**src/rtl/i2c_target.sv**
```systemverilog
// I2C target (slave) responder. Oversamples SCL/SDA on clk_sys, decodes
// START/STOP and the 7-bit address, streams written bytes out on rx_*,
// and fetches read bytes from a valid/ready source on tx_*. SDA is driven
// open-drain through sda_oe; the block never stretches the clock.
module i2c_target #(
    parameter logic [6:0] OWN_ADDRESS = 7'h3C,
    parameter int         SYNC_STAGES = 2      // at least 2
) (
    input  logic       clk_sys,
    input  logic       reset,
    input  logic       scl_in,
    input  logic       sda_in,
    output logic       sda_oe,
    output logic       busy,
    output logic       rx_valid,
    output logic [7:0] rx_data,
    output logic       tx_ready,
    input  logic       tx_valid,
    input  logic [7:0] tx_data,
    output logic       stop_det
);

    localparam logic [2:0] IDLE     = 3'd0;
    localparam logic [2:0] ADDR     = 3'd1;
    localparam logic [2:0] ADDR_ACK = 3'd2;
    localparam logic [2:0] WR_DATA  = 3'd3;
    localparam logic [2:0] WR_ACK   = 3'd4;
    localparam logic [2:0] RD_DATA  = 3'd5;
    localparam logic [2:0] RD_MACK  = 3'd6;
    localparam logic [2:0] IGNORE   = 3'd7;

    logic [SYNC_STAGES-1:0] sclSync_q;
    logic [SYNC_STAGES-1:0] sdaSync_q;
    logic                   sclHist_q;
    logic                   sdaHist_q;

    logic sclS, sdaS;
    logic sclRise, sclFall, sdaRise, sdaFall;
    logic startSeen, stopSeen;

    logic [2:0] state_q,    state_d;
    logic [3:0] bitCnt_q,   bitCnt_d;
    logic [7:0] shift_q,    shift_d;
    logic       rw_q,       rw_d;
    logic [7:0] txBuf_q,    txBuf_d;
    logic       txLoaded_q, txLoaded_d;
    logic       sdaOe_q,    sdaOe_d;
    logic       busy_q,     busy_d;
    logic       rxValid_q,  rxValid_d;
    logic [7:0] rxData_q,   rxData_d;
    logic       txReady_q,  txReady_d;
    logic       stopDet_q,  stopDet_d;

    logic       doLoad;
    logic [7:0] byteNow;

    // Synchronize the pins and keep one history flop per line; reset to the idle-bus level
    always_ff @(posedge clk_sys) begin
        if (reset) begin
            sclSync_q <= '1;
            sdaSync_q <= '1;
            sclHist_q <= 1'b1;
            sdaHist_q <= 1'b1;
        end else begin
            sclSync_q <= {sclSync_q[SYNC_STAGES-2:0], scl_in};
            sdaSync_q <= {sdaSync_q[SYNC_STAGES-2:0], sda_in};
            sclHist_q <= sclSync_q[SYNC_STAGES-1];
            sdaHist_q <= sdaSync_q[SYNC_STAGES-1];
        end
    end

    assign sclS      = sclSync_q[SYNC_STAGES-1];
    assign sdaS      = sdaSync_q[SYNC_STAGES-1];
    assign sclRise   = sclS & ~sclHist_q;
    assign sclFall   = ~sclS & sclHist_q;
    assign sdaRise   = sdaS & ~sdaHist_q;
    assign sdaFall   = ~sdaS & sdaHist_q;
    assign startSeen = sdaFall & sclS;
    assign stopSeen  = sdaRise & sclS;

    // Byte to shift out when a read byte starts: buffered, handshaking now, or all-ones
    assign byteNow = txLoaded_q ? txBuf_q :
                     ((txReady_q && tx_valid) ? tx_data : 8'hFF);

    // Protocol FSM: per-state actions first, then START/STOP override everything
    always_comb begin
        state_d    = state_q;
        bitCnt_d   = bitCnt_q;
        shift_d    = shift_q;
        rw_d       = rw_q;
        txBuf_d    = txBuf_q;
        txLoaded_d = txLoaded_q;
        sdaOe_d    = sdaOe_q;
        busy_d     = busy_q;
        rxValid_d  = 1'b0;
        rxData_d   = rxData_q;
        txReady_d  = txReady_q;
        stopDet_d  = 1'b0;
        doLoad     = 1'b0;

        if (txReady_q && tx_valid) begin
            txBuf_d    = tx_data;
            txLoaded_d = 1'b1;
            txReady_d  = 1'b0;
        end

        case (state_q)
            IDLE: begin
            end
            ADDR: begin
                if (sclRise && bitCnt_q < 4'd8) begin
                    shift_d  = {shift_q[6:0], sdaS};
                    bitCnt_d = bitCnt_q + 4'd1;
                    if (bitCnt_q == 4'd7) begin
                        rw_d = sdaS;
                        if (shift_q[6:0] != OWN_ADDRESS) begin
                            busy_d  = 1'b0;
                            state_d = IGNORE;
                        end
                    end
                end else if (sclFall && bitCnt_q == 4'd8) begin
                    sdaOe_d = 1'b1;
                    busy_d  = 1'b1;
                    state_d = ADDR_ACK;
                end
            end
            ADDR_ACK: begin
                if (sclRise && rw_q) begin
                    txReady_d  = 1'b1;
                    txLoaded_d = 1'b0;
                end else if (sclFall) begin
                    bitCnt_d = 4'd0;
                    if (rw_q) begin
                        doLoad  = 1'b1;
                        state_d = RD_DATA;
                    end else begin
                        sdaOe_d = 1'b0;
                        state_d = WR_DATA;
                    end
                end
            end
            WR_DATA: begin
                if (sclRise && bitCnt_q < 4'd8) begin
                    shift_d  = {shift_q[6:0], sdaS};
                    bitCnt_d = bitCnt_q + 4'd1;
                    if (bitCnt_q == 4'd7) begin
                        rxData_d  = {shift_q[6:0], sdaS};
                        rxValid_d = 1'b1;
                    end
                end else if (sclFall && bitCnt_q == 4'd8) begin
                    sdaOe_d = 1'b1;
                    state_d = WR_ACK;
                end
            end
            WR_ACK: begin
                if (sclFall) begin
                    sdaOe_d  = 1'b0;
                    bitCnt_d = 4'd0;
                    state_d  = WR_DATA;
                end
            end
            RD_DATA: begin
                if (sclFall) begin
                    if (bitCnt_q == 4'd0) begin
                        doLoad = 1'b1;
                    end else if (bitCnt_q < 4'd8) begin
                        sdaOe_d  = ~shift_q[7];
                        shift_d  = {shift_q[6:0], 1'b1};
                        bitCnt_d = bitCnt_q + 4'd1;
                    end else begin
                        sdaOe_d = 1'b0;
                        state_d = RD_MACK;
                    end
                end
            end
            RD_MACK: begin
                if (sclRise) begin
                    if (!sdaS) begin
                        txReady_d  = 1'b1;
                        txLoaded_d = 1'b0;
                        bitCnt_d   = 4'd0;
                        state_d    = RD_DATA;
                    end else begin
                        txReady_d = 1'b0;
                        busy_d    = 1'b0;
                        state_d   = IGNORE;
                    end
                end
            end
            IGNORE: begin
                sdaOe_d = 1'b0;
            end
            default: begin
                state_d = IDLE;
            end
        endcase

        if (doLoad) begin
            sdaOe_d    = ~byteNow[7];
            shift_d    = {byteNow[6:0], 1'b1};
            bitCnt_d   = 4'd1;
            txReady_d  = 1'b0;
            txLoaded_d = 1'b0;
        end

        if (stopSeen) begin
            state_d    = IDLE;
            bitCnt_d   = 4'd0;
            sdaOe_d    = 1'b0;
            busy_d     = 1'b0;
            txReady_d  = 1'b0;
            txLoaded_d = 1'b0;
            stopDet_d  = 1'b1;
        end else if (startSeen) begin
            state_d    = ADDR;
            bitCnt_d   = 4'd0;
            sdaOe_d    = 1'b0;
            txReady_d  = 1'b0;
            txLoaded_d = 1'b0;
        end
    end

    // Register FSM state and all outputs
    always_ff @(posedge clk_sys) begin
        if (reset) begin
            state_q    <= IDLE;
            bitCnt_q   <= 4'd0;
            shift_q    <= 8'h00;
            rw_q       <= 1'b0;
            txBuf_q    <= 8'h00;
            txLoaded_q <= 1'b0;
            sdaOe_q    <= 1'b0;
            busy_q     <= 1'b0;
            rxValid_q  <= 1'b0;
            rxData_q   <= 8'h00;
            txReady_q  <= 1'b0;
            stopDet_q  <= 1'b0;
        end else begin
            state_q    <= state_d;
            bitCnt_q   <= bitCnt_d;
            shift_q    <= shift_d;
            rw_q       <= rw_d;
            txBuf_q    <= txBuf_d;
            txLoaded_q <= txLoaded_d;
            sdaOe_q    <= sdaOe_d;
            busy_q     <= busy_d;
            rxValid_q  <= rxValid_d;
            rxData_q   <= rxData_d;
            txReady_q  <= txReady_d;
            stopDet_q  <= stopDet_d;
        end
    end

    assign sda_oe   = sdaOe_q;
    assign busy     = busy_q;
    assign rx_valid = rxValid_q;
    assign rx_data  = rxData_q;
    assign tx_ready = txReady_q;
    assign stop_det = stopDet_q;

endmodule
```
**config.mk**
```make
export PLATFORM = ihp-sg13g2
export DESIGN_NAME = i2c_target
export DESIGN_NICKNAME = d
export VERILOG_FILES = /design/src/rtl/i2c_target.sv
export SDC_FILE = /design/constraint.sdc
export NUM_CORES = 1
export LEC_CHECK = 0
export ABC_CLOCK_PERIOD_IN_PS = 1400
export BUFFER_PORTS_ARGS = -buffer_cell sg13g2_buf_1
export CAP_MARGIN = 5
export CORE_ASPECT_RATIO = 2
export CORE_MARGIN = 18
export CORE_UTILIZATION = 30
export CTS_BUF_LIST = sg13g2_buf_4 sg13g2_buf_8 sg13g2_buf_16
export DETAILED_ROUTE_END_ITERATION = 6
export GPL_TIMING_DRIVEN = 0
export SYNTH_ARGS = -nofsm -noshare
export SYNTH_HDL_FRONTEND = slang
export SYNTH_SLANG_ARGS = --single-unit
```
**constraint.sdc**
```tcl
create_clock -name clk_sys -period 1.4 [get_ports clk_sys]
set_clock_uncertainty 0.05 [all_clocks]
set_input_delay 0.42 -clock clk_sys [delete_from_list [all_inputs] [get_ports clk_sys]]
set_output_delay 0.42 -clock clk_sys [all_outputs]
set_load 0.01 [all_outputs]
```
# == Word level (Yosys, flattened, before mapping) ==
# Cells that the tools add are included.
# Widths: inputs -> output; s select.
# word_totals
register_bits,44
in_bits,13
output_inout_bits,13
elab_cells,180
# classes
add_sub_neg,1
order_cmp,1
n_eq_ne,50
muxes,70
bitwise,14
reduce_logical,26
# ops
cell,n
$ne 3x3->1 const B,22
$mux 8,7
$mux 3,14
$mux 1,32
$mux 4,8
$reduce_and 13->1,2
$ne 2x2->1 const B,12
$pmux 4 s5,1
$pmux 3 s6,1
$reduce_bool 6->1,3
$pmux 8 s2,1
$reduce_and 8->1,2
$eq 3x3->1 const B,4
$ne 4x4->1 const B,3
$reduce_and 9->1,1
$not 1->1,8
$pmux 1 s2,4
$ne 7x6->1 const B,1
$reduce_bool 7->1,1
$and 1x1->1,6
$eq 3x2->1 const B,2
$ne 3x1->1 const B,2
$reduce_and 3->1,2
$reduce_and 6->1,1
other kinds (17),22

# == Longest topological paths before layout ==
# Gate-level depths: netlist of run 1.
# logic_depth
word_depth,7
ltp_mapped,8
depth_no_buf,6

# == Least setup slack after synthesis of run 1 ==
# OpenSTA, ideal clock, no wires.
# synth_path
path_type,reg2reg
startpoint,register bitCnt_q[0]
endpoint,register shift_q[6]
setup_ns,0.119
arrival_ns,1.080
t_required_ns,1.231
setup_slack_ns,0.151
path_stages_with_launch,9
n_path_buf,2
synth_period_minus_slack_ns,1.249
path_cell_list,dfrbpq_1 > buf_8 > nor3_2 > nand4_1 > a21o_2 > a21oi_2 > buf_8 > nor2b_2 > nor3_2
# synth_between
elab_chain_cells,6
elab_cells_between_ends,13
cone_classes,1 x order compare; 4 x eq/ne; 4 x mux; 4 x reduce/logical
# synth_lines
element,line,source
from (decl),42,"logic [3:0] bitCnt_q, bitCnt_d;"
from (signal assigned),240,bitCnt_q <= bitCnt_d;
$logic_not 4->1,164,if (bitCnt_q == 4'd0) begin
$mux 1,164,
$mux 1,163,if (sclFall) begin
$pmux 1 s2,107,case (state_q)
$ne 3x3->1 (no line) (tied with other cells),--,
$reduce_and 5->1 (no line),--,
to (signal assigned),241,shift_q <= shift_d;
to (decl),43,"logic [7:0] shift_q, shift_d;"
# Parallel ways exist; a longest one is shown, timed or not.
# A chain may end at the register's enable or synchronous reset.

# == Final worst setup path of run 1 ==
# layout_path
startpoint,register sclHist_q
endpoint,register state_q[1]
# layout_between
elab_chain_cells,5
elab_cells_between_ends,19
cone_classes,10 x eq/ne; 2 x mux; 3 x bitwise; 4 x reduce/logical
# layout_lines
element,line,source
from (decl),34,logic sclHist_q;
from (signal assigned),67,sclHist_q <= sclSync_q[SYNC_STAGES-1];
$not 1->1,74,assign sclRise = sclS & ~sclHist_q;
$and 1x1->1,74,
$logic_and 1x1->1 (on tied branches),"111, 143, 128",
$ne 3x3->1 (no line) (tied with other cells),--,
$reduce_and 13->1 (no line) or $pmux 3 s6 (tied branches),--,
to (signal assigned),239,state_q <= state_d;
to (decl),41,"logic [2:0] state_q, state_d;"
# Parallel ways exist; a longest one is shown, timed or not.

==> flow_metrics.py, run 1 <==
metrics = {
    "outcome": {
        "status": "finished, violations left",
        "violations": "negative setup slack",
    },
    "synthesis": {
        "synth_seq_cells": 44,
        "synthTopCellsByCount": "nand2_1 (52), dfrbpq_1 (44), a21oi_1 (32)",
        "yosysTopAreaCell": "dfrbpq_1",
        "ys_seq_area_share_pct": 45.2,
        "syn_inst": 315,
        "synth_top_cell_area_share_pct": 45.2,
        "ys.flop_type": "dfrbpq_1",
        "synth_area_leaders": "dfrbpq_1 (45%), nand2_1 (7.9%), a21oi_1 (6.1%)",
        "synth_cell_types": 35,
        "yosysMostFrequentCell": "nand2_1",
        "syn_area_per_cell_um2": 15.1,
        "yosysWarnings": 1,
        "syn_area_um2": 4760,
    },
    "clocking": {
        "htree_num_levels": 3,
        "cts_buffers": 9,
        "cts_buffer_depth": 2,
        "clock-sinks": 44,
        "root_buffer": "buf_8",
        "hold_buffers": 0,
        "cts_tree": "built",
        "worstSkewPairLatency_ns": 0.18,
        "clk_pin_slew_ns": 0.03,
    },
    "critical_path": {
        "worst_ep_required_time_ns": 1.41,
        "end_kind": "flip-flop",
        "crit_arrival_ns": 1.43,
        "start_kind": "flip-flop",
        "critical_path_class": "reg -> reg",
        "path_max_fanout": 8,
        "rrSetupSlack_ns": -0.02,
    },
    "sta": {
        "setup_slack_ns": -0.0206,
        "min_period_over_period_pct": 101,
        "slew_violations": 0,
        "slew_headroom_pct": 90.4,
        "grt_setup_unrepaired": "true",
        "tightestPinTransition_ns": 0.241,
        "setup_viol": 1,
        "min_period_ns": 1.42,
        "clock.fmax_mhz": 704,
        "drv_fanout": 0,
        "hold_viol": 0,
    },
    "detailed_routing": {
        "wl_metal3_mm": 3.27,
        "vias": 2607,
        "drt_iter0_drc": 173,
        "dr.pass1.iters": 4,
        "ant_nets": 0,
        "metal2Wirelength_mm": 6.82,
        "route.detailed.drc": 0,
        "wl_per_cell_um": 25.6,
        "routed_wl_mm": 11.3,
        "viasPerCell": 5.90,
        "dr_wl_metal4_mm": 1.19,
    },
    "global_routing": {
        "grt_pass1_wl_mm": 16.9,
        "first_global_vias": 2492,
        "antenna_found_initial": 0,
        "grt_max_degree": 9,
        "grt_usage_pct": 5.93,
        "grt.overflow.total": 0,
    },
    "floorplanning": {
        "start_util_pct": 30.9,
        "row_count": 46,
        "die_h_um": 214,
        "die_w_um": 125,
        "well_tap_count": 0,
        "coreArea_um2": 15400,
        "io-pin-count": 26,
        "fp.dieArea_um2": 26800,
    },
    "cells_and_area": {
        "antennaDiodeCount": 0,
        "fill_cells": 997,
        "instances_no_fill": 442,
        "area_growth_pct": 27.1,
        "drive_gt1_share_pct": 17.2,
        "nets": 453,
        "design_area_um2": 6060,
    },
    "place": {
        "post-dp-hpwl_mm": 8.64,
        "io_buffers": 24,
        "place_congestion": 0.451,
        "dpl.cell_count": 399,
        "placed_cell_area_um2": 5370,
    },
    "flow_run": {
        "cap_violations": 0,
    },
    "power": {
        "p_leak_nw": 612,
        "irDropWorstVdd_v": 0.00284,
        "power.density_nw_per_um2": 594,
    },
    "hold_path": {
        "hp-class": "reg -> reg",
    },
}
metal layers:
metal / part of all wire [%] / track usage [%] / vias up
Metal1: - / - / 1318
Metal2: 60 / 18.4 / 1158
Metal3: 29 / 5.99 / 129
Metal4: 11 / 1.14 / 2
Metal5: 0.16 / 0 / -
layout make-up:
class	instances	area [µm²]	share of cell area (%)
tie	44	319	5.27
clock inverter	4	21.8	0.359
clock buffer	9	212	3.51
inverter	16	87.1	1.44
sequential	44	2160	35.7
multi-input combinational	235	2330	38.4
buffer	18	234	3.86
timing repair buffer	72	693	11.4
worst max-delay path: stages (launching register included):
cell	delay [ns]
dfrbpq_1	0.19
nand2b_1	0.11
buf_4	0.10
buf_4	0.10
o21ai_1	0.11
o21ai_1	0.13
nor4_2	0.17
buf_2	0.14
nand4_1	0.10
and3_1	0.10
state kept, by name (all words and copies together) (netlist names):
| signal | cells |
|---|---|
| bitCnt_q | 4 |
| busy | 1 |
| rw_q | 1 |
| rx_data | 8 |
| rx_valid | 1 |
| sclHist_q | 1 |
| sclSync_q | 2 |
| sdaHist_q | 1 |
| sdaSync_q | 2 |
| sda_oe | 1 |
| shift_q | 8 |
| state_q | 3 |
| stop_det | 1 |
| txBuf_q | 8 |
| txLoaded_q | 1 |
| tx_ready | 1 |
cell usage in the layout (no fill, tap or decap), drive strengths merged, types with 12 or more instances in the layout:
cell and n:
a21oi 34, buf 99, dfrbpq 44, inv 20
nand2 52, nand2b 14, nor2 27, o21ai 18
or2 12, tiehi 44
cell families after synthesis:
kind of cell              after synthesis  share of synthesized area (%)
muxes                                  11                           4.30
xor gates and xnor gates                1                          0.305
and+or+nand+nor                       155                           28.7
DFF                                    44                           45.2
other                                   1                          0.152
buffers and inverters                  35                           7.16
AOI/OAI and AO/OA                      68                           14.2
per-stage QoR:
stage / setup slack (ns) / TNS [ns] / util, % / power (mW) / hold WS (ns)
3_5_place_dp: -0.394 / -6.10 / 34.8 / 2.55 / 0.227
4_1_cts: 0.00597 / 0 / 37.8 / 3.48 / 0.238
3_3_place_gp: -0.133 / -1.64 / 34.0 / 2.51 / 0.219
2_1_floorplan: 0.151 / 0 / - / 2.36 / 0.216
5_1_grt: -0.0678 / -0.228 / 39.2 / 3.74 / 0.250
6_report: -0.0206 / -0.0206 / 39.2 / 3.60 / 0.234
power breakdown:
group	switching (mW)	internal (mW)
sequential	0.0430	1.77
clock	0.335	0.481
combinational	0.493	0.475
total	0.870	2.73
final timing paths:
kind,start,cells after the start,to
setup / recovery,sclHist_q$_SDFF_PP1_,9,state_q[1]$_SDFFE_PP0P_
hold / removal,sdaSync_q[0]$_SDFF_PP1_,1,sdaSync_q[1]$_SDFF_PP1_
setup reg to reg,sclHist_q$_SDFF_PP1_,9,state_q[1]$_SDFFE_PP0P_
hold reg to reg,sdaSync_q[0]$_SDFF_PP1_,1,sdaSync_q[1]$_SDFF_PP1_
timing repair:
item / in CTS / in global routing
hold endpoints to repair: 0 / 0
resized for setup: 27 / 25
setup buffers: 17 / 16
pin swaps: 11 / 15
endpoints found under the setup margin: 28 / 23
No activity file was read; power rests on OpenSTA's default activity.
==> run 2, diff against run 1 <==
--- a/config.mk
+++ b/config.mk
@@ -6,14 +6,17 @@
 export NUM_CORES = 1
 export LEC_CHECK = 0
 export ABC_CLOCK_PERIOD_IN_PS = 1400
-export BUFFER_PORTS_ARGS = -buffer_cell sg13g2_buf_1
+export BUFFER_PORTS_ARGS = -buffer_cell sg13g2_buf_2
 export CAP_MARGIN = 5
+export CELL_PAD_IN_SITES_DETAIL_PLACEMENT = 1
+export CELL_PAD_IN_SITES_GLOBAL_PLACEMENT = 2
 export CORE_ASPECT_RATIO = 2
 export CORE_MARGIN = 18
 export CORE_UTILIZATION = 30
 export CTS_BUF_LIST = sg13g2_buf_4 sg13g2_buf_8 sg13g2_buf_16
 export DETAILED_ROUTE_END_ITERATION = 6
 export GPL_TIMING_DRIVEN = 0
+export PLACE_DENSITY_LB_ADDON = 0.1
 export SYNTH_ARGS = -nofsm -noshare
 export SYNTH_HDL_FRONTEND = slang
 export SYNTH_SLANG_ARGS = --single-unit
==> run 2 against run 1 <==
The flow now finishes without violations. Routed wire length increased by 9.8%. Cell area increased by 1.7%. Die area unchanged. Hold slack got worse by 0.0030 ns. Register-to-register slack improved by 0.03 ns. Critical endpoint unchanged.
==> flow_metrics.py, run 2 (same netlist as run 1, synthesis figures left out) <==
metrics = {
    "sta": {
        "slew_violations": 0,
        "drv_fanout": 0,
        "grt_setup_unrepaired": "true",
        "timing.hold.ws_ns": 0.231,
        "hold_viol": 0,
        "tightestPinTransition_ns": 0.223,
        "min_period_over_period_pct": 99.4,
        "setup_viol": 0,
        "clock.fmax_mhz": 719,
        "slew_headroom_pct": 91.1,
        "min_period_ns": 1.39,
    },
    "hold_path": {
        "worstHoldPathCells": 1,
        "hold_start": "sdaSync_q[0]$_SDFF_PP1_",
        "hp-class": "reg -> reg",
        "whs_endpoint": "sdaSync_q[1]$_SDFF_PP1_",
    },
    "critical_path": {
        "worstReg2RegStart": "state_q[2]$_SDFFE_PP0P_",
        "critical_path_class": "reg -> reg",
        "worst_ep_required_time_ns": 1.41,
        "rrSetupSlack_ns": 0.009,
        "worstPathCellList": "buf_8 > buf_4 > or2_2 > buf_1 > o21ai_1 > nor4_2 > buf_2 > nand4_1 > and3_1",
        "path_max_fanout": 8,
        "rr_endpoint": "state_q[1]$_SDFFE_PP0P_",
        "slowest_stage": "dfrbpq_2",
        "end_kind": "flip-flop",
        "cp_slowest_stage_delay_ns": 0.19,
        "ff2ff_path_depth": 9,
        "crit_arrival_ns": 1.41,
        "start_kind": "flip-flop",
    },
    "power": {
        "internal_power_mw": 2.76,
        "clkPwrFrac_pct": 22.7,
        "power_frac_seq_pct": 49.5,
        "p_leak_nw": 568,
        "power.density_nw_per_um2": 592,
        "power_frac_comb_pct": 27.8,
        "swShare_pct": 24.4,
        "p_sw_uw": 889,
        "irDropWorstVdd_v": 0.00713,
    },
    "floorplanning": {
        "fp.dieArea_um2": 26800,
        "well_tap_count": 0,
        "coreArea_um2": 15400,
        "die_w_um": 125,
        "start_util_pct": 30.9,
        "die_h_um": 214,
        "io-pin-count": 26,
        "row_count": 46,
    },
    "detailed_routing": {
        "wl_per_cell_um": 27.8,
        "ant_nets": 0,
        "drt_iter0_drc": 150,
        "vias": 2488,
        "routed_wl_mm": 12.4,
        "route.detailed.drc": 0,
        "dr.pass1.iters": 4,
        "viasPerCell": 5.57,
    },
    "clocking": {
        "hold_buffers": 0,
        "cts_buffer_depth": 2,
        "clock-sinks": 44,
        "cts_buffers": 9,
        "htree_num_levels": 3,
        "clk_pin_slew_ns": 0.03,
        "worstSkewPairLatency_ns": 0.18,
        "cts_tree": "built",
        "root_buffer": "buf_8",
    },
    "global_routing": {
        "grt_pass1_wl_mm": 18.5,
        "antenna_found_initial": 0,
        "first_global_vias": 2490,
        "grt_usage_pct": 6.65,
        "grt_max_degree": 9,
        "grt.overflow.total": 0,
    },
    "flow_run": {
        "cap_violations": 0,
    },
    "cells_and_area": {
        "utilization_pct": 39.9,
        "final_cell_mix": "nand2_1 (50), tiehi (44), buf_1 (38), buf_2 (38), dfrbpq_1 (38)",
        "seq_area_um2": 2170,
        "antennaDiodeCount": 0,
        "drive_gt1_share_pct": 22.6,
        "area_growth_pct": 29.2,
        "fill_cells": 1151,
        "final_common_cell": "nand2_1",
        "multi_input_area_um2": 2320,
        "nets": 458,
    },
    "place": {
        "place_congestion": 0.475,
        "post-dp-hpwl_mm": 9.70,
        "io_buffers": 24,
    },
    "outcome": {
        "status": "complete, no violations",
    },
}
-- run 2: cell count changes in the layout (fill, tap and decap cells not counted), moves of 2 or more --
cell | previous run | this run
dfrbpq_1 | 40 | 38
nor2_1 | 24 | 22
dfrbpq_2 | 4 | 6
nand2_2 | 4 | 2
nand2_1 | 48 | 50
nor2_2 | 3 | 5
buf_4 | 9 | 6
buf_2 | 13 | 38
buf_8 | 18 | 21
buf_1 | 58 | 38
-- run 2: final cells by class --
cell class                 instances  share of cell area (%)
buffer                            17                    3.62
clock buffer                       9                    3.45
clock inverter                     4                   0.354
inverter                          16                    1.41
multi-input combinational        235                    37.6
sequential                        44                    35.2
tie                               44                    5.19
timing repair buffer              78                    13.2
-- run 2: through the flow --
| stage | setup TNS (ns) | cell area (µm²) | power (mW) | instances | worst slack [ns] |
|---|---|---|---|---|---|
| 4_1_cts | 0 | 5920 | 3.54 | 432 | 0.00303 |
| 3_3_place_gp | -3.43 | 5290 | 2.54 | 382 | -0.257 |
| 6_report | 0 | 6160 | 3.65 | 447 | 0.00894 |
| 2_1_floorplan | 0 | 5080 | 2.36 | 358 | 0.151 |
| 5_1_grt | -0.262 | 6160 | 3.82 | 447 | -0.0766 |
| 3_5_place_dp | -8.36 | 5420 | 2.58 | 399 | -0.441 |
-- run 2: what timing repair did --
item,in CTS,in global routing
setup buffers,22,16
pin swaps,15,14
gates resized for setup,32,19
setup endpoints to repair,28,25
-- run 2: power by group through the flow --
stage,Combinational (mW),Sequential (mW),Clock (mW)
after floorplan,0.558,1.80,0
after detailed placement,0.748,1.83,0
final,1.01,1.81,0.828
after CTS,0.860,1.82,0.865
after global routing,1.10,1.81,0.914
after global placement,0.716,1.83,0
-- run 2: how the worst max path moves through the flow --
stage                     slack (ns)                      from                  endpoint  depth (start not counted)
after floorplan                 0.15  bitCnt_q[0]$_SDFFE_PP0P_   shift_q[6]$_SDFFE_PP0P_                          8
after global placement         -0.26   sclSync_q[1]$_SDFF_PP1_   rx_data[1]$_SDFFE_PP0P_                          7
after detailed placement       -0.44  bitCnt_q[0]$_SDFFE_PP0P_   shift_q[6]$_SDFFE_PP0P_                         10
after CTS                      0.003   state_q[2]$_SDFFE_PP0P_  bitCnt_q[2]$_SDFFE_PP0P_                          8
after global routing           -0.08   sclSync_q[1]$_SDFF_PP1_  bitCnt_q[2]$_SDFFE_PP0P_                          8
final                          0.009   state_q[2]$_SDFFE_PP0P_   state_q[1]$_SDFFE_PP0P_                          9
-- run 2: metal layers --
layer / global-route usage, % / vias up / wire length, µm
Metal5: 0 / - / 3
Metal3: 7.00 / 82 / 3680
Metal1: - / 1318 / -
Metal4: 0.966 / 4 / 1060
Metal2: 20.6 / 1084 / 7660
-- run 2: critical path: cells and delay by family (launching register included) --
family | cells | cell delay, ns
DFF | 1 | 0.19
and+or+nand+nor | 4 | 0.50
AOI/OAI and AO/OA | 1 | 0.13
buffers and inverters | 4 | 0.39
==> run 3, diff against run 2 <==
--- a/config.mk
+++ b/config.mk
@@ -5,14 +5,14 @@
 export SDC_FILE = /design/constraint.sdc
 export NUM_CORES = 1
 export LEC_CHECK = 0
-export ABC_CLOCK_PERIOD_IN_PS = 1400
+export ABC_CLOCK_PERIOD_IN_PS = 1700
 export BUFFER_PORTS_ARGS = -buffer_cell sg13g2_buf_2
 export CAP_MARGIN = 5
 export CELL_PAD_IN_SITES_DETAIL_PLACEMENT = 1
 export CELL_PAD_IN_SITES_GLOBAL_PLACEMENT = 2
 export CORE_ASPECT_RATIO = 2
 export CORE_MARGIN = 18
-export CORE_UTILIZATION = 30
+export CORE_UTILIZATION = 40
 export CTS_BUF_LIST = sg13g2_buf_4 sg13g2_buf_8 sg13g2_buf_16
 export DETAILED_ROUTE_END_ITERATION = 6
 export GPL_TIMING_DRIVEN = 0
==> constraint.sdc (replaced) <==
create_clock -name clk_sys -period 1.7 [get_ports clk_sys]
set_clock_uncertainty 0.05 [all_clocks]
set_input_delay 0.51 -clock clk_sys [delete_from_list [all_inputs] [get_ports clk_sys]]
set_output_delay 0.51 -clock clk_sys [all_outputs]
set_load 0.01 [all_outputs]
==> run 3 against run 2 <==
Sequential power decreased by 18%. Highest routed layer is now Metal4. Largest power group unchanged. Power decreased by 22%. Non-clock buffer count is 24 lower. Largest cell class unchanged. Critical path type unchanged.
==> flow_metrics.py, run 3 (same netlist as run 1, synthesis figures left out) <==
metrics = {
    "sta": {
        "grt_setup_unrepaired": "true",
        "min_period_over_period_pct": 94.3,
        "slew_violations": 0,
        "setup_slack_ns": 0.0966,
        "drv_fanout": 0,
        "min_period_ns": 1.60,
        "timing.hold.ws_ns": 0.242,
        "slew_headroom_pct": 85.7,
        "clock.fmax_mhz": 624,
        "hold_viol": 0,
        "setup_viol": 0,
        "tightestPinTransition_ns": 0.359,
    },
    "cells_and_area": {
        "nets": 434,
        "design_area_um2": 5760,
        "final_common_cell": "nand2_1",
        "area_growth_pct": 20.8,
        "instances_no_fill": 423,
        "drive_gt1_share_pct": 15.8,
        "antennaDiodeCount": 0,
        "fill_cells": 841,
        "final_cell_mix": "nand2_1 (52), tiehi (44), dfrbpq_1 (43)",
    },
    "critical_path": {
        "path_max_fanout": 8,
        "worstReg2RegStart": "bitCnt_q[0]$_SDFFE_PP0P_",
        "critPathLaunch": "bitCnt_q[0]$_SDFFE_PP0P_",
        "critical_path_class": "reg -> reg",
        "ff2ff_path_depth": 10,
        "worst_ep_required_time_ns": 1.70,
        "rrSetupSlack_ns": 0.1,
        "endpoint": "shift_q[6]$_SDFFE_PP0P_",
        "start_kind": "flip-flop",
        "rr_endpoint": "shift_q[6]$_SDFFE_PP0P_",
        "end_kind": "flip-flop",
        "crit_arrival_ns": 1.60,
    },
    "power": {
        "power.density_nw_per_um2": 491,
        "irDropWorstVdd_v": 0.00313,
        "p_leak_nw": 351,
    },
    "detailed_routing": {
        "wl_per_cell_um": 26.0,
        "dr_wl_metal4_um": 874,
        "drt_iter0_drc": 181,
        "route.detailed.drc": 0,
        "wl_metal3_mm": 3.44,
        "routed_wl_mm": 11.0,
        "vias": 2461,
        "viasPerCell": 5.82,
        "dr.pass1.iters": 4,
        "metal2Wirelength_mm": 6.68,
        "ant_nets": 0,
    },
    "hold_path": {
        "worstHoldPathCells": 1,
        "hp-class": "reg -> reg",
    },
    "clocking": {
        "clk_pin_slew_ns": 0.03,
        "clock-sinks": 44,
        "root_buffer": "buf_8",
        "hold_buffers": 0,
        "worstSkewPairLatency_ns": 0.18,
        "cts_buffers": 9,
        "htree_num_levels": 3,
        "cts_buffer_depth": 2,
        "cts_tree": "built",
    },
    "global_routing": {
        "grt.overflow.total": 0,
        "first_global_vias": 2467,
        "antenna_found_initial": 0,
        "grt_usage_pct": 7.56,
        "grt_max_degree": 9,
        "grt_pass1_wl_mm": 17.1,
    },
    "place": {
        "post-dp-hpwl_mm": 8.83,
        "dpl.cell_count": 399,
        "dp_slack_ns": -0.110,
        "place_congestion": 0.485,
        "placed_cell_area_um2": 5420,
        "io_buffers": 24,
    },
    "floorplanning": {
        "coreArea_um2": 11600,
        "io-pin-count": 26,
        "die_h_um": 190,
        "start_util_pct": 41.0,
        "die_w_um": 113,
        "fp.dieArea_um2": 21500,
        "row_count": 40,
        "well_tap_count": 0,
    },
    "outcome": {
        "status": "complete, no violations",
    },
    "flow_run": {
        "cap_violations": 0,
    },
}
-- run 3: how the worst min path moves through the flow --
stage / from / to / slack (ns)
6_report: sclSync_q[0]$_SDFF_PP1_ / sclSync_q[1]$_SDFF_PP1_ / 0.24
4_1_cts: sclSync_q[0]$_SDFF_PP1_ / sclSync_q[1]$_SDFF_PP1_ / 0.24
3_3_place_gp: sdaSync_q[0]$_SDFF_PP1_ / sdaSync_q[1]$_SDFF_PP1_ / 0.22
5_1_grt: sdaSync_q[0]$_SDFF_PP1_ / sdaSync_q[1]$_SDFF_PP1_ / 0.25
3_5_place_dp: sclSync_q[0]$_SDFF_PP1_ / sclSync_q[1]$_SDFF_PP1_ / 0.23
2_1_floorplan: sclSync_q[0]$_SDFF_PP1_ / sclSync_q[1]$_SDFF_PP1_ / 0.22
-- run 3: layer usage --
layer	track usage, %	share of wire [%]	vias up
Metal5	0	0	-
Metal2	22.3	61	1114
Metal3	8.25	31	77
Metal1	-	-	1270
Metal4	1.30	7.9	0
-- run 3: critical path, cell delays in order, from the launching register on --
cell	delay [ns]
dfrbpq_1	0.18
buf_8	0.07
buf_1	0.14
nor3_2	0.11
nand4_1	0.17
buf_1	0.12
buf_1	0.10
a21oi_2	0.20
mux2_2	0.24
nor2b_2	0.05
nor3_2	0.03
-- run 3: timing repair --
item,CTS,global route
pin swaps,2,5
setup endpoints to repair,14,18
resized for setup,3,5
setup buffers,2,9
-- run 3: report_power, final --
group	total, mW	internal, mW	switching (mW)
combinational	0.660	0.303	0.357
sequential	1.49	1.45	0.0366
clock	0.679	0.396	0.282
-- run 3: final cells by class --
class | instances | area [µm²] | share of cell area (%)
clock inverter | 4 | 21.8 | 0.378
multi-input combinational | 235 | 2280 | 39.6
timing repair buffer | 52 | 428 | 7.44
tie | 44 | 319 | 5.55
sequential | 44 | 2160 | 37.5
buffer | 19 | 254 | 4.41
inverter | 16 | 87.1 | 1.51
clock buffer | 9 | 212 | 3.69
-- run 3: stage by stage --
stage	power [mW]	util [%]	setup TNS, ns
after floorplan	1.94	-	0
after detailed placement	2.11	46.7	-0.736
after global placement	2.09	45.6	0
final	2.83	49.6	0
after CTS	2.80	48.9	0
after global routing	2.96	49.6	-0.155
